This run uses the IHP SG13G2 PDK with a modified .lib file. The gates' delay, capacitance and power values were changed, so the results differ from those of the original IHP SG13G2. The other PDK files (.lef, .gds, wire RC) are unchanged.

--- src/rtl/flow_control_receiver.sv ---
// Receive endpoint of a credit-based link: buffers incoming flits in a FIFO,
// hands them downstream with valid/ready, and returns one credit per freed slot.
module flow_control_receiver #(
  parameter int DATA_WIDTH = 16,
  parameter int DEPTH      = 8
) (
  input  logic                         clk,
  input  logic                         rst_n,
  input  logic [DATA_WIDTH-1:0]        data_in,
  input  logic                         valid_in,
  output logic [DATA_WIDTH-1:0]        data_out,
  output logic                         valid_out,
  input  logic                         ready_out,
  output logic                         credit_out,
  output logic [$clog2(DEPTH+1)-1:0]   occupancy,
  output logic                         overflow
);

  localparam int PW = $clog2(DEPTH);
  localparam int CW = $clog2(DEPTH+1);
  localparam logic [CW-1:0] FULL_COUNT = CW'(DEPTH);

  logic [DATA_WIDTH-1:0] mem [DEPTH];
  logic [PW-1:0]         wr_ptr;
  logic [PW-1:0]         rd_ptr;
  logic [CW-1:0]         owed;
  logic [CW-1:0]         avail;
  logic                  full;
  logic                  push;
  logic                  pop;

  // NOTE: every signal is assigned on every path through this block, so no latch is inferred.
  always_comb begin
    full  = (occupancy == FULL_COUNT);
    pop   = valid_out && ready_out;
    push  = valid_in && (!full || pop);
    avail = owed + CW'(pop);
  end

  assign valid_out = (occupancy != '0);
  // Gate the head with valid so the unreset storage never leaks X after reset.
  assign data_out  = valid_out ? mem[rd_ptr] : '0;

  // NOTE: storage carries no reset; entries are only readable after being written.
  always_ff @(posedge clk) begin
    if (push) mem[wr_ptr] <= data_in;
  end

  // NOTE: sequential state uses non-blocking assignments so all registers update together.
  always_ff @(posedge clk or negedge rst_n) begin
    if (!rst_n) begin
      wr_ptr     <= '0;
      rd_ptr     <= '0;
      occupancy  <= '0;
      owed       <= FULL_COUNT;
      credit_out <= 1'b0;
      overflow   <= 1'b0;
    end else begin
      if (push) wr_ptr <= wr_ptr + PW'(1);
      if (pop)  rd_ptr <= rd_ptr + PW'(1);
      case ({push, pop})
        2'b10:   occupancy <= occupancy + CW'(1);
        2'b01:   occupancy <= occupancy - CW'(1);
        default: occupancy <= occupancy;
      endcase
      // Reset value of owed is the initial advertisement; pops queue behind it.
      credit_out <= (avail != '0);
      owed       <= avail - CW'(avail != '0);
      if (valid_in && full && !pop) overflow <= 1'b1;
    end
  end

endmodule

--- config.mk ---
export PLATFORM = ihp-sg13g2
export DESIGN_NAME = flow_control_receiver
export DESIGN_NICKNAME = d
export VERILOG_FILES = /design/src/rtl/flow_control_receiver.sv
export SDC_FILE = /design/constraint.sdc
export NUM_CORES = 1
export LEC_CHECK = 0
export BUFFER_PORTS_ARGS = -buffer_cell sg13g2_buf_1
export CAP_MARGIN = 10
export CORE_MARGIN = 25
export CORE_UTILIZATION = 45
export CTS_BUF_LIST = sg13g2_buf_16
export DETAILED_ROUTE_END_ITERATION = 8
export LIB_FILES = /design/modified/sg13g2_stdcell_typ_1p20V_25C.lib
export PLACE_DENSITY = 0.65
export SLEW_MARGIN = 20
export SYNTH_ARGS = -nofsm -noshare
export SYNTH_HDL_FRONTEND = slang
export SYNTH_SLANG_ARGS = --single-unit
--- constraint.sdc ---
create_clock -name clk -period 1.7 [get_ports clk]
set_input_delay 0.085 -clock clk [delete_from_list [all_inputs] [get_ports clk]]
set_output_delay 0.085 -clock clk [all_outputs]
set_load 0.05 [all_outputs]
--- ihp-sg13g2_excerpts/config.mk ---
# Some lines of ihp-sg13g2/config.mk
# The design's config.mk overrides what is set with ?=.
export DONT_USE_CELLS += \
sg13g2_lgcp_1 \
sg13g2_sighold \
sg13g2_slgcp_1 \
sg13g2_dfrbp_2
export CORE_MARGIN ?= 17.5
export PLACE_DENSITY ?= 0.65
export MIN_ROUTING_LAYER    ?= Metal2
export MAX_ROUTING_LAYER    ?= Metal5
--- ihp-sg13g2_excerpts/tech.lef ---
# Some lines of ihp-sg13g2/lef/sg13g2_tech.lef
LAYER Metal2
  TYPE ROUTING ;
  DIRECTION VERTICAL ;
  PITCH 0.48 ;
  WIDTH 0.20 ;
END Metal2
LAYER Metal3
  TYPE ROUTING ;
  DIRECTION HORIZONTAL ;
  PITCH 0.42 ;
  WIDTH 0.20 ;
END Metal3
LAYER Metal4
  TYPE ROUTING ;
  DIRECTION VERTICAL ;
  PITCH 0.48 ;
  WIDTH 0.20 ;
END Metal4
LAYER Metal5
  TYPE ROUTING ;
  DIRECTION HORIZONTAL ;
  PITCH 0.42 ;
  WIDTH 0.20 ;
END Metal5
# Some lines of ihp-sg13g2/lef/sg13g2_stdcell.lef
SITE CoreSite
  CLASS CORE ;
  SIZE 0.48 BY 3.78 ;
END CoreSite
--- ihp-sg13g2_excerpts/setRC.tcl ---
# Some lines of ihp-sg13g2/setRC.tcl
# kohm/um and pF/um, for estimates until the routed wires are extracted.
set_layer_rc -layer Metal2 -resistance 2.53519E-03 -capacitance 1.69121E-04
set_layer_rc -layer Metal3 -resistance 1.54329E-03 -capacitance 1.82832E-04
set_layer_rc -layer Metal4 -resistance 6.31424E-04 -capacitance 1.66454E-04
set_layer_rc -layer Metal5 -resistance 6.84051E-04 -capacitance 8.57431E-05
set_wire_rc -signal -resistance 2.07259E-03 -capacitance 1.73072E-04
set_wire_rc -clock -resistance 2.48603E-03 -capacitance 1.44812E-04
--- ihp-sg13g2_excerpts/modified/cells.lib ---
/* Modified .lib (not the original IHP SG13G2 values) */
/* Excerpt of the modified library that the flow read. Cells: for some kinds of gate, the type with
   the most total area after synthesis of the first run. It also covers part of the worst setup path
   after layout of the first run. Delay tables are given for some arcs of that path, cut to the rows
   and columns near its slews and loads. Of an arc's conditions, only those that set its delay on
   the path are kept. Further tables are examples, with their first few index points only.
   Everything else is left out. */
/* /design/modified/sg13g2_stdcell_typ_1p20V_25C.lib (modified) */
library (sg13g2_stdcell_typ_1p20V_25C) {
  delay_model : table_lookup;
  capacitive_load_unit (1,pf);
  leakage_power_unit : "1pW";
  time_unit : "1ns";
  voltage_unit : "1V";
  nom_voltage : 1.2;
  power_lut_template (POWER_7x7ds1) {
    variable_1 : input_transition_time;
    variable_2 : total_output_net_capacitance;
  }
  lu_table_template (TIMING_DELAY_7x7ds1) {
    variable_1 : input_net_transition;
    variable_2 : total_output_net_capacitance;
  }
  power_lut_template (passive_POWER_7x1ds1) {
    variable_1 : input_transition_time;
  }
  cell (sg13g2_a22oi_1) {
    area : 10.8486;
    cell_leakage_power : 261.066;
    pin (Y) {
      direction : "output";
      function : "!((A1*A2)+(B1*B2))";
      timing () {
        related_pin : "A1";
        timing_sense : negative_unate;
        timing_type : combinational;
        when : "(A2 * B1)";
        cell_rise (TIMING_DELAY_7x7ds1) {
          index_1 ("0.0966, 0.174, 0.3294");
          index_2 ("0.001, 0.0234");
          values ( \
            "0.0442951, 0.118182", \
            "0.0532713, 0.133153", \
            "0.0645678, 0.159438" \
          );
        }
      }
    }
    pin (A1) {
      direction : "input";
      capacitance : 0.00294843;
    }
    pin (A2) {
      direction : "input";
      capacitance : 0.00294091;
    }
    pin (B1) {
      direction : "input";
      capacitance : 0.00288598;
    }
    pin (B2) {
      direction : "input";
      capacitance : 0.00286462;
    }
  }
  cell (sg13g2_and2_1) {
    area : 9.072;
    cell_leakage_power : 129.353;
    pin (X) {
      direction : "output";
      function : "(A*B)";
      timing () {
        related_pin : "B";
        timing_sense : positive_unate;
        timing_type : combinational;
        cell_fall (TIMING_DELAY_7x7ds1) {
          index_1 ("0.0186, 0.0966");
          index_2 ("0.0234, 0.039, 0.0648");
          values ( \
            "0.109707, 0.142307, 0.195957", \
            "0.144166, 0.176899, 0.230499" \
          );
        }
      }
    }
    pin (A) {
      direction : "input";
      capacitance : 0.00241543;
    }
    pin (B) {
      direction : "input";
      capacitance : 0.00240931;
    }
  }
  cell (sg13g2_buf_1) {
    area : 7.2576;
    pin (X) {
      direction : "output";
      function : "A";
      timing () {
        related_pin : "A";
        timing_sense : positive_unate;
        timing_type : combinational;
        cell_fall (TIMING_DELAY_7x7ds1) {
          index_1 ("0.0186, 0.0966");
          index_2 ("0.0234, 0.039, 0.0648, 0.108");
          values ( \
            "0.0873917, 0.115647, 0.162136, 0.239878", \
            "0.11513, 0.143439, 0.189965, 0.267717" \
          );
        }
      }
    }
    pin (A) {
      direction : "input";
      capacitance : 0.00224076;
    }
  }
  cell (sg13g2_buf_16) {
    area : 45.36;
    cell_leakage_power : 1828.71;
    pin (X) {
      direction : "output";
      function : "A";
      internal_power () {
        related_pin : "A";
        rise_power (POWER_7x7ds1) {
          index_1 ("0.0186, 0.0966");
          index_2 ("0.001, 0.3744, 0.624");
          values ( \
            "0.0966867, 0.107596, 0.108323", \
            "0.0951663, 0.102739, 0.105252" \
          );
        }
      }
    }
    pin (A) {
      direction : "input";
      capacitance : 0.0168794;
    }
  }
  cell (sg13g2_dfrbpq_1) {
    area : 48.9888;
    cell_leakage_power : 525.831;
    pin (Q) {
      direction : "output";
      function : "IQ";
      timing () {
        related_pin : "CLK";
        timing_sense : non_unate;
        timing_type : rising_edge;
        cell_fall (TIMING_DELAY_7x7ds1) {
          index_1 ("0.0186, 0.0966, 0.174");
          index_2 ("0.001, 0.0234");
          values ( \
            "0.149656, 0.202844", \
            "0.186137, 0.239447", \
            "0.210662, 0.263944" \
          );
        }
      }
    }
    pin (CLK) {
      direction : "input";
      capacitance : 0.0034621;
      internal_power () {
        rise_power (passive_POWER_7x1ds1) {
          index_1 ("0.0186, 0.0966, 0.174");
          values ( \
            "0.0133666, 0.0128992, 0.0129311" \
          );
        }
      }
    }
    pin (D) {
      direction : "input";
      capacitance : 0.00177452;
    }
    pin (RESET_B) {
      direction : "input";
      capacitance : 0.00635832;
    }
    ff (IQ,IQN) {
      clear : "RESET_B'";
      clocked_on : "CLK";
      next_state : "D";
    }
  }
  cell (sg13g2_inv_1) {
    area : 5.4432;
    cell_leakage_power : 86.3144;
    pin (Y) {
      direction : "output";
      function : "!(A)";
    }
    pin (A) {
      direction : "input";
      capacitance : 0.00275275;
    }
  }
  cell (sg13g2_inv_4) {
    area : 10.8864;
    pin (Y) {
      direction : "output";
      function : "!(A)";
      timing () {
        related_pin : "A";
        timing_sense : negative_unate;
        timing_type : combinational;
        cell_fall (TIMING_DELAY_7x7ds1) {
          index_1 ("0.0966, 0.174, 0.3294, 0.6408");
          index_2 ("0.001, 0.0936");
          values ( \
            "0.0275031, 0.101202", \
            "0.0343432, 0.130399", \
            "0.0428751, 0.174111", \
            "0.0544303, 0.238532" \
          );
        }
      }
    }
    pin (A) {
      direction : "input";
      capacitance : 0.0107723;
    }
  }
  cell (sg13g2_mux2_1) {
    area : 18.144;
    cell_leakage_power : 317.777;
    pin (X) {
      direction : "output";
      function : "(!S*A0)+(S*A1)";
      timing () {
        related_pin : "A0";
        timing_sense : positive_unate;
        timing_type : combinational;
        cell_rise (TIMING_DELAY_7x7ds1) {
          index_1 ("0.0186, 0.0966, 0.174");
          index_2 ("0.001, 0.0234, 0.039");
          values ( \
            "0.0489904, 0.092782, 0.120308", \
            "0.0710123, 0.11501, 0.142596", \
            "0.0859981, 0.13055, 0.158224" \
          );
        }
      }
      internal_power () {
        related_pin : "S";
        rise_power (POWER_7x7ds1) {
          index_1 ("0.0186, 0.0966");
          index_2 ("0.001, 0.0234, 0.039");
          values ( \
            "0.00780602, 0.00813334, 0.00815699", \
            "0.00772747, 0.00803819, 0.00808841" \
          );
        }
      }
    }
    pin (A0) {
      direction : "input";
      capacitance : 0.00358691;
    }
    pin (A1) {
      direction : "input";
      capacitance : 0.00372115;
    }
    pin (S) {
      direction : "input";
      capacitance : 0.0065149;
    }
  }
  cell (sg13g2_nand3b_1) {
    area : 12.7008;
    cell_leakage_power : 178.917;
    pin (Y) {
      direction : "output";
      function : "!(!A_N*B*C)";
      timing () {
        related_pin : "A_N";
        timing_sense : positive_unate;
        timing_type : combinational;
        cell_rise (TIMING_DELAY_7x7ds1) {
          index_1 ("0.0186, 0.0966, 0.174");
          index_2 ("0.001, 0.0234");
          values ( \
            "0.0428282, 0.09321", \
            "0.0689107, 0.119786", \
            "0.0854747, 0.136695" \
          );
        }
      }
    }
    pin (A_N) {
      direction : "input";
      capacitance : 0.00235591;
    }
    pin (B) {
      direction : "input";
      capacitance : 0.00315148;
    }
    pin (C) {
      direction : "input";
      capacitance : 0.00316923;
    }
  }
  cell (sg13g2_nor4_2) {
    area : 21.7728;
    cell_leakage_power : 251.414;
    pin (Y) {
      direction : "output";
      function : "!(A+B+C+D)";
      timing () {
        related_pin : "A";
        timing_sense : negative_unate;
        timing_type : combinational;
        cell_rise (TIMING_DELAY_7x7ds1) {
          index_1 ("0.0186, 0.0966");
          index_2 ("0.001, 0.0468");
          values ( \
            "0.0678344, 0.23553", \
            "0.0833626, 0.251393" \
          );
        }
      }
    }
    pin (A) {
      direction : "input";
      capacitance : 0.00639236;
    }
    pin (B) {
      direction : "input";
      capacitance : 0.00634605;
    }
    pin (C) {
      direction : "input";
      capacitance : 0.00629599;
    }
    pin (D) {
      direction : "input";
      capacitance : 0.00614271;
    }
  }
  cell (sg13g2_o21ai_1) {
    area : 9.072;
    cell_leakage_power : 151.968;
    pin (Y) {
      direction : "output";
      function : "!((A1+A2)*B1)";
      timing () {
        related_pin : "A1";
        timing_sense : negative_unate;
        timing_type : combinational;
        cell_rise (TIMING_DELAY_7x7ds1) {
          index_1 ("0.0186, 0.0966");
          index_2 ("0.001, 0.0234");
          values ( \
            "0.0374312, 0.125231", \
            "0.053395, 0.143378" \
          );
        }
      }
    }
    pin (A1) {
      direction : "input";
      capacitance : 0.00306811;
    }
    pin (A2) {
      direction : "input";
      capacitance : 0.00303995;
    }
    pin (B1) {
      direction : "input";
      capacitance : 0.00292076;
    }
  }
  cell (sg13g2_or3_2) {
    area : 14.5152;
    cell_leakage_power : 243.651;
    pin (X) {
      direction : "output";
      function : "(A+B+C)";
      timing () {
        related_pin : "A";
        timing_sense : positive_unate;
        timing_type : combinational;
        cell_rise (TIMING_DELAY_7x7ds1) {
          index_1 ("0.0186, 0.0966");
          index_2 ("0.001, 0.0468");
          values ( \
            "0.0632984, 0.125907", \
            "0.100508, 0.163718" \
          );
        }
      }
    }
    pin (A) {
      direction : "input";
      capacitance : 0.00258569;
    }
    pin (B) {
      direction : "input";
      capacitance : 0.00252154;
    }
    pin (C) {
      direction : "input";
      capacitance : 0.00239671;
    }
  }
  cell (sg13g2_tiehi) {
    area : 7.2576;
    cell_leakage_power : 56.3241;
    pin (L_HI) {
      direction : "output";
      function : "1";
    }
  }
  cell (sg13g2_xnor2_1) {
    area : 14.5152;
    cell_leakage_power : 190.872;
    pin (Y) {
      direction : "output";
      function : "!(A^B)";
      timing () {
        related_pin : "A";
        timing_sense : non_unate;
        timing_type : combinational;
        cell_rise (TIMING_DELAY_7x7ds1) {
          index_1 ("0.0186, 0.0966, 0.174");
          index_2 ("0.001, 0.0234, 0.039");
          values ( \
            "0.0516763, 0.177094, 0.26253", \
            "0.0778409, 0.207654, 0.293435", \
            "0.0940948, 0.234049, 0.320571" \
          );
        }
      }
    }
    pin (A) {
      direction : "input";
      capacitance : 0.00770185;
    }
    pin (B) {
      direction : "input";
      capacitance : 0.00697098;
    }
  }
}
(results with the modified .lib)
==> Yosys cells after proc, flatten, opt, wreduce, memory -nomap -nowiden <==
Memories as Yosys holds them, arrays and structs flattened.
Cells that the tools add are included.
{ "word_totals": {"ram_bits": 128, "output_inout_bits": 23, "regBits": 16, "n_memories": 1, "word_cells": 30} }
{ "mem_list": {"columns": ["name", "depth", "word_bits", "rd", "rd_ports_with_merged_regs", "wr", "line", "text"], "rows": [
  ["mem", 8, 16, 1, 0, 1, "23", "logic [DATA_WIDTH-1:0] mem [DEPTH];"]
]} }
{ "classes": {"muxes": 4, "add_sub_neg": 6, "eq_ne": 3, "n_reduce_logical": 10} }
{ "op_table": {"columns": ["op", "count"], "rows": [
  ["16-bit 2-to-1 mux", 1],
  ["4-bit case mux with 2 select lines", 1],
  ["4-bit nonzero test", 2],
  ["3-bit by 1-bit adder with 3-bit output, second input constant", 2],
  ["4-bit by 1-bit adder with 4-bit output", 1],
  ["4-bit by 1-bit adder with 4-bit output, second input constant", 1],
  ["4-bit == test, second input constant", 1],
  ["1-bit logical AND", 4],
  ["4-bit by 1-bit subtractor with 4-bit output", 1],
  ["4-bit by 1-bit subtractor with 4-bit output, second input constant", 1],
  ["2-bit by 1-bit == test with 1-bit output, second input constant", 1],
  ["2-bit == test, second input constant", 1],
  ["1-bit logical NOT", 2],
  ["1-bit 2-to-1 mux", 2],
  ["2-bit nonzero test", 1],
  ["1-bit logical OR", 1]
]} }

==> Longest topological paths before layout <==
Gate-level depths: netlist of the first run.
{ "logic_depth": {"word_depth": 6, "depth_mapped": 8, "ltp_nobuf": 5} }

==> Worst setup path after synthesis of the first run <==
Ideal clock, no wire load.
{ "synth_path": {"kind": "register to output", "startpoint": "register occupancy[2]", "endpoint": "output data_out[14]", "t_arrival_ns": 1.006, "path_buffers": 3, "required_ns": 1.615, "path_stages_with_launch": 9, "slack_ns": 0.609, "cell_sequence": "dfrbpq_1 buf_8 nor4_2 inv_4 and2_1 buf_4 buf_4 a22oi_1 inv_1"} }
{ "synth_via": {"elab_chain_len": 2} }
{ "synth_rtl": {"columns": ["element", "line", "text"], "rows": [
  ["from (decl)", "15", "output logic [$clog2(DEPTH+1)-1:0] occupancy,"],
  ["from (signal assigned)", "62", "2'b10: occupancy <= occupancy + CW'(1);"],
  ["from (signal assigned)", "63", "2'b01: occupancy <= occupancy - CW'(1);"],
  ["from (signal assigned)", "64", "default: occupancy <= occupancy;"],
  ["4-bit nonzero test", "40", "assign valid_out = (occupancy != '0);"],
  ["net valid_out", "12", "output logic valid_out,"],
  ["16-bit 2-to-1 mux", "42", "assign data_out = valid_out ? mem[rd_ptr] : '0;"],
  ["to (decl)", "11", "output logic [DATA_WIDTH-1:0] data_out,"]
]} }
The timed path passes the listed nets, and every way through them passes these cells.

==> Worst setup path after layout of the first run <==
{ "layout_path": {"startpoint": "register occupancy[2]", "endpoint": "output data_out[5]"} }
{ "layout_via": {"elab_chain_len": 2} }
{ "layout_rtl": {"columns": ["element", "line"], "rows": [
  ["4-bit nonzero test", "40"],
  ["16-bit 2-to-1 mux", "42"]
]} }
Every way passes these cells.

==> The excerpt's cells in the synthesized netlist of the first run <==
{ "synth_cell_usage": {"columns": ["cell_type", "count", "area_um2"], "rows": [
  ["dfrbpq_1", 144, 7054.4],
  ["mux2_1", 129, 2340.6],
  ["buf_16", 8, 362.9],
  ["a22oi_1", 19, 206.1],
  ["nor4_2", 7, 152.4],
  ["buf_1", 14, 101.6],
  ["inv_1", 17, 92.5],
  ["o21ai_1", 10, 90.7],
  ["xnor2_1", 4, 58.1],
  ["nand3b_1", 4, 50.8],
  ["and2_1", 4, 36.3],
  ["or3_2", 2, 29.0],
  ["inv_4", 1, 10.9],
  ["tiehi", 1, 7.3],
  ["types not in the excerpt (19)", 111, 2240.8],
  ["total", 475, 12834.3]
]} }

==> Cell delays on the worst setup path of the routed design of the first run <==
Loads are pin plus wire capacitance. Wire resistance can move a delay away from a plain table lookup.
{ "layout_launch": {"kind": "register to output", "launch_clk_at_ns": 0.2241} }
{ "layout_arcs": {"columns": ["cell_type", "arc", "edge_in_out", "input_wire_delay_ns", "input_transition_ns", "load_cap_pF", "cell_delay_ns", "t_out_ns"], "rows": [
  ["dfrbpq_1", "CLK to Q", "rise to fall", 0.0000, 0.0175, 0.0134, 0.1784, 0.4024],
  ["buf_1", "A to X", "fall to fall", 0.0002, 0.0478, 0.0342, 0.1171, 0.5197],
  ["nor4_2", "A to Y", "fall to rise", 0.0003, 0.0901, 0.0311, 0.1921, 0.7121],
  ["inv_4", "A to Y", "rise to fall", 0.0006, 0.1890, 0.0237, 0.0595, 0.7722],
  ["and2_1", "B to X", "fall to fall", 0.0001, 0.0425, 0.0240, 0.1212, 0.8936],
  ["buf_1", "A to X", "fall to fall", 0.0008, 0.0756, 0.0708, 0.1919, 1.0862],
  ["a22oi_1", "A1 to Y", "fall to rise", 0.0013, 0.1802, 0.0076, 0.0772, 1.1647],
  ["inv_1", "A to Y", "rise to fall", 0.0001, 0.0616, 0.0030, 0.0316, 1.1964],
  ["buf_1", "A to X", "fall to fall", 0.0000, 0.0203, 0.0529, 0.1406, 1.3370]
]} }
{ "layout_capture": {"t_arrival_ns": 1.3380, "required_ns": 1.6150, "slack_ns": 0.2770} }

(results with the modified .lib)
==> out/metrics.cfg, run 1 <==
[timing]
fin_crit_ns=1.423
max_clock_freq_mhz=702.8
worstMarginPinSlew_ns=0.4281
finalHoldViolCount=0
maxSlewViolCount=0
fanout_violations=1
setup-tns-final_ns=0
period_share_pct=83.70
skew_ns=0.005944
slew_headroom_pct=82.93
setup_viol_count_final=0
grt_setup_unrepaired=false
final.setup.worst_slack_ns=0.2770

[synth]
synth_seq_cells=144
synth.area.top_cells=dfrbpq_1, mux2_1, mux4_1, buf_16, buf_8
ys_types=33
synthCells=475
yosysSeqAreaShare_pct=54.96
syn_avg_cell_area_um2=27.02
syn_area_um2=12840
synth_warnings=1
synth_top_area_share_pct=54.96
synth_flop_cell=dfrbpq_1
yosys.area.top_type=dfrbpq_1

[clock_network]
postCtsSetupRepairBufs=0
postCtsHoldBufs=0
clkTransAtPathRegs_ns=0.02
clkSinkCount=144
cts.repair.resized=0
h-tree-depth=5
cts_root_buf=buf_16
clk_latency_ns=0.22
cts-buffers-inserted=49
cts_tree=built
cts_buffer_depth=3

[worst_setup_path]
crit_family=buffers and inverters
worstSetupPathType=reg2out
path_depth=8
cp-start-kind=flip-flop
cp_num_buf_inv=5
crit_top_cell=buf_1
endpoint=data_out[5]
critical-path-slowest-cell=nor4_2
slowest_delay_ns=0.19
path_max_fanout=8
cp.required_ns=1.62
r2r-end=mem[6][15]
reg2reg_setup_slack_ns=0.45
setup.worst_path.start=occupancy[2]
reg2regPathDepth=5
cp.arrival_ns=1.34
timing.rr.start=occupancy[1]
crit_path_cell_trace=buf_1 -> nor4_2 -> inv_4 -> and2_1 -> buf_1 -> a22oi_1 -> inv_1 -> buf_1
cp-end-kind=primary output

[power]
p_per_area_nw_per_um2=1302
combPwrFrac_pct=21.1
total_leakage_power_uw=0.9240
sw_frac_of_total_pct=22.45
p_sw_uw=4580
finalPower_uw=20400
internal_power_uw=15810
power.share.clock_pct=34.9
ir_drop_uv=16150
seqPwrFrac_pct=44.0

[floorplan]
dieHeight_um=218.9
pin_count=43
die_area_um2=47910
core-area_um2=27940
start_util_pct=45.94
rows=44
die_w_um=218.9
tapCellCount=0

[cells_and_area]
final_nets=702
multiInputGateArea_um2=4607
synthToLayoutAreaGrowth_pct=22.08
seqCellArea_um2=7054
num_antenna_cells=0
drive_gt1_share_pct=10.63
post-route-util_pct=56.08
instances_no_fill=696
fill_cells=1396

[routing]
antenna_left=0
first_pass_iters=4
wl_per_cell_um=30.88
drt-initial-drc-count=173
finalWirelength_mm=21.49
drc=0
routed_via_density=5.928
vias=4126
wl_metal3_mm=10.09
wl_metal4_um=112
metal2Wirelength_mm=11.27

[placement]
hpwl_mm=14.85
portBuffers=42
dp_cells=631
gp_congestion=0.4937
place_worst_setup_slack_ns=0.4210

[job]
cap_viol_max_count=0

[grt]
grt-ovfl-total=0
grt_max_degree=17
grt_pass1_vias=4527
grt_pass1_wl_mm=32.95
grt_use_total_pct=6.149
antenna_found_initial=0

[min_path]
min_path_type=in2async

[status]
violations=max-fanout violations
status=complete, but fails checks

## cell families after synthesis
group	after synthesis	synth area share, %
other	1	0.05655
DFF	144	54.96
AOI/OAI and AO/OA	37	3.034
buffers and inverters	76	9.090
muxes	161	27.74
xor gates and xnor gates	4	0.4524
and+or+nand+nor	52	4.665
## power groups by stage
| stage | logic, µW | registers, µW | clock network (µW) |
|---|---|---|---|
| final | 4310 | 8970 | 7120 |
| after global routing | 4640 | 9100 | 7320 |
| after CTS | 4370 | 8980 | 7150 |
| after detailed placement | 4340 | 9000 | 0 |
| after global placement | 4300 | 8950 | 0 |
| after floorplan | 3790 | 8770 | 0 |
## how the worst min path moves through the flow
| stage | startpoint | end | slack (ns) |
|---|---|---|---|
| after detailed placement | overflow | overflow | 0.24 |
| after floorplan | rst_n | credit_out | 0.18 |
| after global routing | rst_n | owed[1] | 0.04 |
| final | rst_n | owed[3] | 0.07 |
| after global placement | overflow | overflow | 0.23 |
| after CTS | rst_n | owed[1] | 0.04 |
## metal layers
layer	track usage, %	part of all wire (%)
Metal4	0	0.52
Metal2	14.67	52
Metal3	10.35	47
Metal5	0	0.056
## sequential cells by signal, summed over array words and instances, names as in the netlist
| register | count |
|---|---|
| rd_ptr | 3 |
| credit_out | 1 |
| overflow | 1 |
| mem | 128 |
| occupancy | 4 |
| wr_ptr | 3 |
| owed | 4 |
## per-stage QoR
step / cell area (µm²) / hold slack (ns)
floorplan: 13760 / 0.1791
global route: 15670 / 0.03531
finish: 15670 / 0.07179
CTS: 15670 / 0.04190
detailed placement: 13360 / 0.2361
global placement: 13360 / 0.2317
## synthesized netlist by cell type, drive strengths merged, types with 5 or more instances
cell	count
a22oi	19
buf	56
dfrbpq	144
inv	20
mux2	129
mux4	32
nand2b	6
nor2	7
nor2b	6
nor3	5
nor4	8
o21ai	10
## placed cells by master (no fill, tap or decap), types with 6 or more instances in the layout
cell type / instances
buf_1: 75
nor4_2: 7
tiehi: 128
o21ai_1: 10
inv_1: 33
buf_16: 49
nor2b_1: 6
a22oi_1: 19
nor2_1: 7
mux2_1: 129
buf_2: 7
mux4_1: 32
dfrbpq_1: 144
## layout make-up
class                           count  area share, %
Inverter                           20         0.7527
Clock inverter                     16         0.5558
Tie cell                          128          5.929
Clock buffer                       49          14.18
Multi-Input combinational cell    254          29.40
Sequential cell                   144          45.02
Timing Repair Buffer               85          4.157
## worst register-to-register path, stage delays in order (launching register included)
cell and delay (ns):
dfrbpq_1 0.20, buf_1 0.12, nor4_2 0.27, or4_1 0.18
buf_1 0.23, mux2_1 0.14
No activity file was read; power rests on OpenSTA's default activity.
==> run 2, diff against run 1 <==
==> constraint.sdc (replaced) <==
create_clock -name clk -period 1.4 [get_ports clk]
set_input_delay 0.07 -clock clk [delete_from_list [all_inputs] [get_ports clk]]
set_output_delay 0.07 -clock clk [all_outputs]
set_load 0.05 [all_outputs]
(results with the modified .lib)
==> out/metrics.cfg, run 2 (synthesis gave the netlist of run 1 again) <==
[status]
status=complete, but fails checks
violations=max-fanout violations

[power]
seqPwrFrac_pct=44.0
p_per_area_nw_per_um2=1573
ir_drop_uv=12870
internal_power_uw=19250
sw_frac_of_total_pct=22.10
total_leakage_power_uw=0.9247
power.share.clock_pct=34.8
combPwrFrac_pct=21.2
p_sw_uw=5461

[routing]
wl_metal3_mm=9.798
routed_via_density=5.788
drc=0
drt-initial-drc-count=200
antenna_left=0
vias=4023
metal2Wirelength_mm=10.58
first_pass_iters=4
finalWirelength_mm=20.57
wl_per_cell_um=29.59
wl_metal4_um=189

[timing]
fin_crit_ns=1.297
holdWs_ns=0.07825
max_clock_freq_mhz=771.2
setup_viol_count_final=0
finalHoldViolCount=0
skew_ns=0.003258
setup-tns-final_ns=0
worstMarginPinSlew_ns=0.3494
fanout_violations=1
slew_headroom_pct=86.07
period_share_pct=92.62
maxSlewViolCount=0

[worst_setup_path]
timing.rr.start=occupancy[3]
path_depth=8
cp-start-kind=flip-flop
endpoint=data_out[11]
r2r-end=mem[6][11]
cp-end-kind=primary output
cp.arrival_ns=1.23
slowest_delay_ns=0.22
worstSetupPathType=reg2out
cp.required_ns=1.33
crit_family=buffers and inverters
path_max_fanout=7
crit_top_cell=buf_1
reg2reg_setup_slack_ns=0.23
critical-path-slowest-cell=dfrbpq_1
reg2regPathDepth=5
cp_num_buf_inv=5
crit_path_cell_trace=buf_1 -> nor4_2 -> buf_1 -> nor2_1 -> buf_1 -> a22oi_1 -> inv_1 -> buf_1
setup.worst_path.start=occupancy[1]

[job]
cap_viol_max_count=0

[clock_network]
cts-buffers-inserted=49
h-tree-depth=5
clk_latency_ns=0.22
postCtsHoldBufs=0
clkSinkCount=144
cts_buffer_depth=3
clkTransAtPathRegs_ns=0.02
cts_root_buf=buf_16
cts_tree=built

[grt]
antenna_found_initial=0
grt-ovfl-total=0
grt_use_total_pct=5.951
grt_max_degree=17
grt_pass1_vias=4581
grt_pass1_wl_mm=32.26

[cells_and_area]
largest_register_ffs=128
num_antenna_cells=0
synthToLayoutAreaGrowth_pct=22.38
reg.largest.list=mem: 128 flops, occupancy: 4 flops, owed: 4 flops
drive_gt1_share_pct=11.94
mostFrequentLayoutCell=dfrbpq_1
multiInputGateArea_um2=4607
final_cell_mix=dfrbpq_1, mux2_1, tiehi
seqCellArea_um2=7054
fill_cells=1382
final_nets=701
top_register=mem

[floorplan]
die_w_um=218.9
core-area_um2=27940
start_util_pct=45.94
die_area_um2=47910
tapCellCount=0
dieHeight_um=218.9
pin_count=43
rows=44

[placement]
gp_congestion=0.4918
hpwl_mm=14.20
portBuffers=42

[min_path]
min_path_type=in2reg

## run 2: through the flow
stage	setup WS, ns	utilization, %	power (µW)	instances	cell area [µm²]
CTS	0.007250	56.14	24850	693	15690
floorplan	0.3244	-	15250	602	13760
finish	0.1033	56.21	24710	695	15710
global route	-0.00008116	56.21	25550	695	15710
detailed placement	0.2178	47.88	16170	628	13380
global placement	0.2451	47.88	16090	628	13380
## run 2: how the worst min path moves through the flow
stage / start / end / slack [ns] / cells after the start
floorplan: rst_n / credit_out / 0.16 / 0
global placement: overflow / overflow / 0.23 / 1
detailed placement: overflow / overflow / 0.24 / 1
CTS: data_in[10] / mem[2][10] / 0.04 / 2
global route: data_in[3] / mem[2][3] / 0.06 / 2
finish: data_in[11] / mem[7][11] / 0.08 / 2
## run 2: what timing repair did
| action | CTS | global route |
|---|---|---|
| setup endpoints to repair | 8 | 15 |
| pin swaps | 1 | 1 |
| resized for setup | 0 | 3 |
| setup buffers | 0 | 2 |
## run 2: cell type report
cell class                 instances  area share [%]
clock buffer                      49           14.15
multi-input combinational        254           29.33
tie                              128           5.914
timing repair buffer              84           4.390
clock inverter                    16          0.5545
sequential                       144           44.91
inverter                          20          0.7508
## run 2: layer usage
| metal | vias up | global-route usage [%] | part of all wire, % |
|---|---|---|---|
| Metal5 | - | 0 | 0 |
| Metal1 | 2167 | - | - |
| Metal4 | 0 | 0.03670 | 0.92 |
| Metal3 | 35 | 10.33 | 48 |
| Metal2 | 1821 | 13.76 | 51 |
## run 2: power groups by stage
stage / sequential, µW / combinational, µW / clock [µW]
2_1_floorplan: 10700 / 4600 / 0
3_3_place_gp: 10900 / 5220 / 0
3_5_place_dp: 10900 / 5260 / 0
4_1_cts: 10900 / 5310 / 8650
5_1_grt: 11000 / 5670 / 8850
6_report: 10900 / 5240 / 8610
==> run 3, diff against run 2 <==
--- a/config.mk
+++ b/config.mk
@@ -5,6 +5,7 @@
 export SDC_FILE = /design/constraint.sdc
 export NUM_CORES = 1
 export LEC_CHECK = 0
+export ABC_AREA = 1
 export BUFFER_PORTS_ARGS = -buffer_cell sg13g2_buf_1
 export CAP_MARGIN = 10
 export CORE_MARGIN = 25
@@ -12,7 +13,7 @@
 export CTS_BUF_LIST = sg13g2_buf_16
 export DETAILED_ROUTE_END_ITERATION = 8
 export LIB_FILES = /design/modified/sg13g2_stdcell_typ_1p20V_25C.lib
-export PLACE_DENSITY = 0.65
+export PLACE_DENSITY_LB_ADDON = 0.12
 export SLEW_MARGIN = 20
 export SYNTH_ARGS = -nofsm -noshare
 export SYNTH_HDL_FRONTEND = slang
(results with the modified .lib)
==> out/metrics.cfg, run 3 <==
[status]
status=complete, but fails checks
violations=max-fanout violations

[routing]
drt-initial-drc-count=255
routed_via_density=5.576
first_pass_iters=5
vias=5760
finalWirelength_mm=25.08
drc=0
wl_per_cell_um=24.27
antenna_left=0

[clock_network]
postCtsSetupRepairBufs=0
cts-buffers-inserted=49
clk_latency_ns=0.23
h-tree-depth=5
cts_tree=built
cts_buffer_depth=3
clkTransAtPathRegs_ns=0.02
clkSinkCount=144
cts_root_buf=buf_16

[timing]
grt_setup_unrepaired=false
worstMarginPinSlew_ns=0.3007
max_clock_freq_mhz=799.3
setup-tns-final_ns=0
skew_ns=0.01360
setup_viol_count_final=0
final.setup.worst_slack_ns=0.1490
slew_headroom_pct=88.01
fin_crit_ns=1.251
maxSlewViolCount=0
finalHoldViolCount=0
period_share_pct=89.36
fanout_violations=1

[grt]
grt_pass1_vias=5900
grt_max_degree=17
antenna_found_initial=0
grt_pass1_wl_mm=39.34
grt_use_total_pct=7.116
grt-ovfl-total=0

[power]
p_sw_uw=6326
finalPower_uw=25560
total_leakage_power_uw=0.8883
power.share.clock_pct=33.6
internal_power_uw=19230
seqPwrFrac_pct=40.5
p_per_area_nw_per_um2=1531
sw_frac_of_total_pct=24.75
ir_drop_uv=18620
combPwrFrac_pct=25.8

[placement]
place_worst_setup_slack_ns=0.2880
gp_congestion=0.5125
portBuffers=42
hpwl_mm=19.19

[cells_and_area]
synthToLayoutAreaGrowth_pct=28.06
largest_register_ffs=128
top_register=mem
num_antenna_cells=0
final_nets=1039
drive_gt1_share_pct=16.75
seqCellArea_um2=7054
mostFrequentLayoutCell=dfrbpq_1
final_cell_mix=dfrbpq_1, tiehi, nor2_1
reg.largest.list=mem: 128 flops, occupancy: 4 flops, owed: 4 flops
multiInputGateArea_um2=4685
fill_cells=1486

[floorplan]
dieHeight_um=220.2
start_util_pct=46.27
die_area_um2=48500
rows=44
tapCellCount=0
pin_count=43
core-area_um2=28180
die_w_um=220.2

[synth]
synth_flop_cell=dfrbpq_1
synth_seq_cells=144
synth.area.top_cells=dfrbpq_1, a21oi_1, nor2_1, o21ai_1, a21oi_2
yosysSeqAreaShare_pct=54.10
syn_avg_cell_area_um2=16.87
synthTopCellsByCount=dfrbpq_1, nor2_1, a21oi_1
yosysMostFrequentCell=dfrbpq_1
synth_warnings=1
syn_area_um2=13040
ys_types=29
synth_top_area_share_pct=54.10
yosys.area.top_type=dfrbpq_1
synthCells=773

[worst_setup_path]
path_max_fanout=8
cp-start-kind=flip-flop
cp.required_ns=1.33
cp-end-kind=primary output
cp.arrival_ns=1.18
worstSetupPathType=reg2out

[min_path]
min_path_type=in2reg

[job]
cap_viol_max_count=0

-- run 3: changes by cell type after synthesis, moves of 33 or more --
| cell | before | now |
|---|---|---|
| nor2_2 | 0 | 38 |
| nor2_1 | 7 | 107 |
| inv_1 | 17 | 84 |
| o21ai_1 | 10 | 70 |
| a21oi_1 | 4 | 102 |
| nand2_1 | 4 | 37 |
| a21oi_2 | 0 | 36 |
| mux2_1 | 129 | 0 |
-- run 3: power groups by stage --
stage	registers [µW]	logic, µW	clock network, µW
floorplan	10300	4210	0
global placement	10400	6470	0
detailed placement	10400	6590	0
CTS	10400	6650	8650
global route	10500	7220	8840
finish	10400	6600	8600
-- run 3: worst paths after layout --
| path | depth (start not counted) | to | slack (ns) | startpoint |
|---|---|---|---|---|
| max in group asynchronous | 2 | rd_ptr[0] | 1.04 | rst_n |
| hold reg to reg | 1 | overflow | 0.24 | overflow |
| min in group asynchronous | 1 | owed[3] | 0.13 | rst_n |
| setup reg to reg | 10 | mem[2][2] | 0.28 | occupancy[0] |
| hold / removal | 3 | mem[1][12] | 0.04 | data_in[12] |
| setup / recovery | 8 | data_out[8] | 0.15 | rd_ptr[0] |
-- run 3: area by class of cell --
type | instances | share of cell area (%)
inverter | 90 | 3.064
sequential | 144 | 42.24
timing repair buffer | 117 | 7.247
tie | 128 | 5.563
clock inverter | 16 | 0.5215
clock buffer | 49 | 13.31
multi-input combinational | 489 | 28.05
-- run 3: stage by stage --
step	hold slack (ns)	cell area [µm²]	util, %	instances
2_1_floorplan	0.1398	13960	-	900
3_3_place_gp	0.2285	14210	50.41	957
3_5_place_dp	0.2289	14210	50.41	957
4_1_cts	0.007318	16630	59.01	1029
5_1_grt	0.003531	16700	59.26	1033
6_report	0.04145	16700	59.26	1033
-- run 3: timing repair --
action | in CTS | in global routing
gates resized for setup | 0 | 2
hold buffers | 7 | 4
endpoints found under the hold margin | 12 | 13
setup endpoints to repair | 0 | 4
-- run 3: layer usage --
layer | part of all wire [%] | GRT usage (%) | wire length [µm] | vias to the layer above
Metal5 | 0 | 0 | 0 | -
Metal4 | 3.4 | 0.2822 | 862 | 0
Metal3 | 43 | 11.06 | 10680 | 133
Metal2 | 54 | 17.88 | 13530 | 2576
Metal1 | - | - | - | 3051
-- run 3: kinds of logic (layout without fill, tap and decap cells) --
family / count (synthesis) / in the layout / synth area share [%]
AND/OR/NAND/NOR: 242 / 242 / 15.88
flip-flops: 144 / 144 / 54.10
buffers and inverters: 139 / 272 / 9.921
AO/OA/AOI/OAI: 239 / 239 / 19.16
XOR/XNOR: 8 / 8 / 0.8905
other: 1 / 128 / 0.05566
-- run 3: critical path, cell delays in order (launching register included) --
cell and delay (ns):
dfrbpq_1 0.22, inv_4 0.06, buf_1 0.16, buf_1 0.17, nand2_1 0.06, o21ai_1 0.04
a221oi_1 0.05, nor3_1 0.11, buf_8 0.10
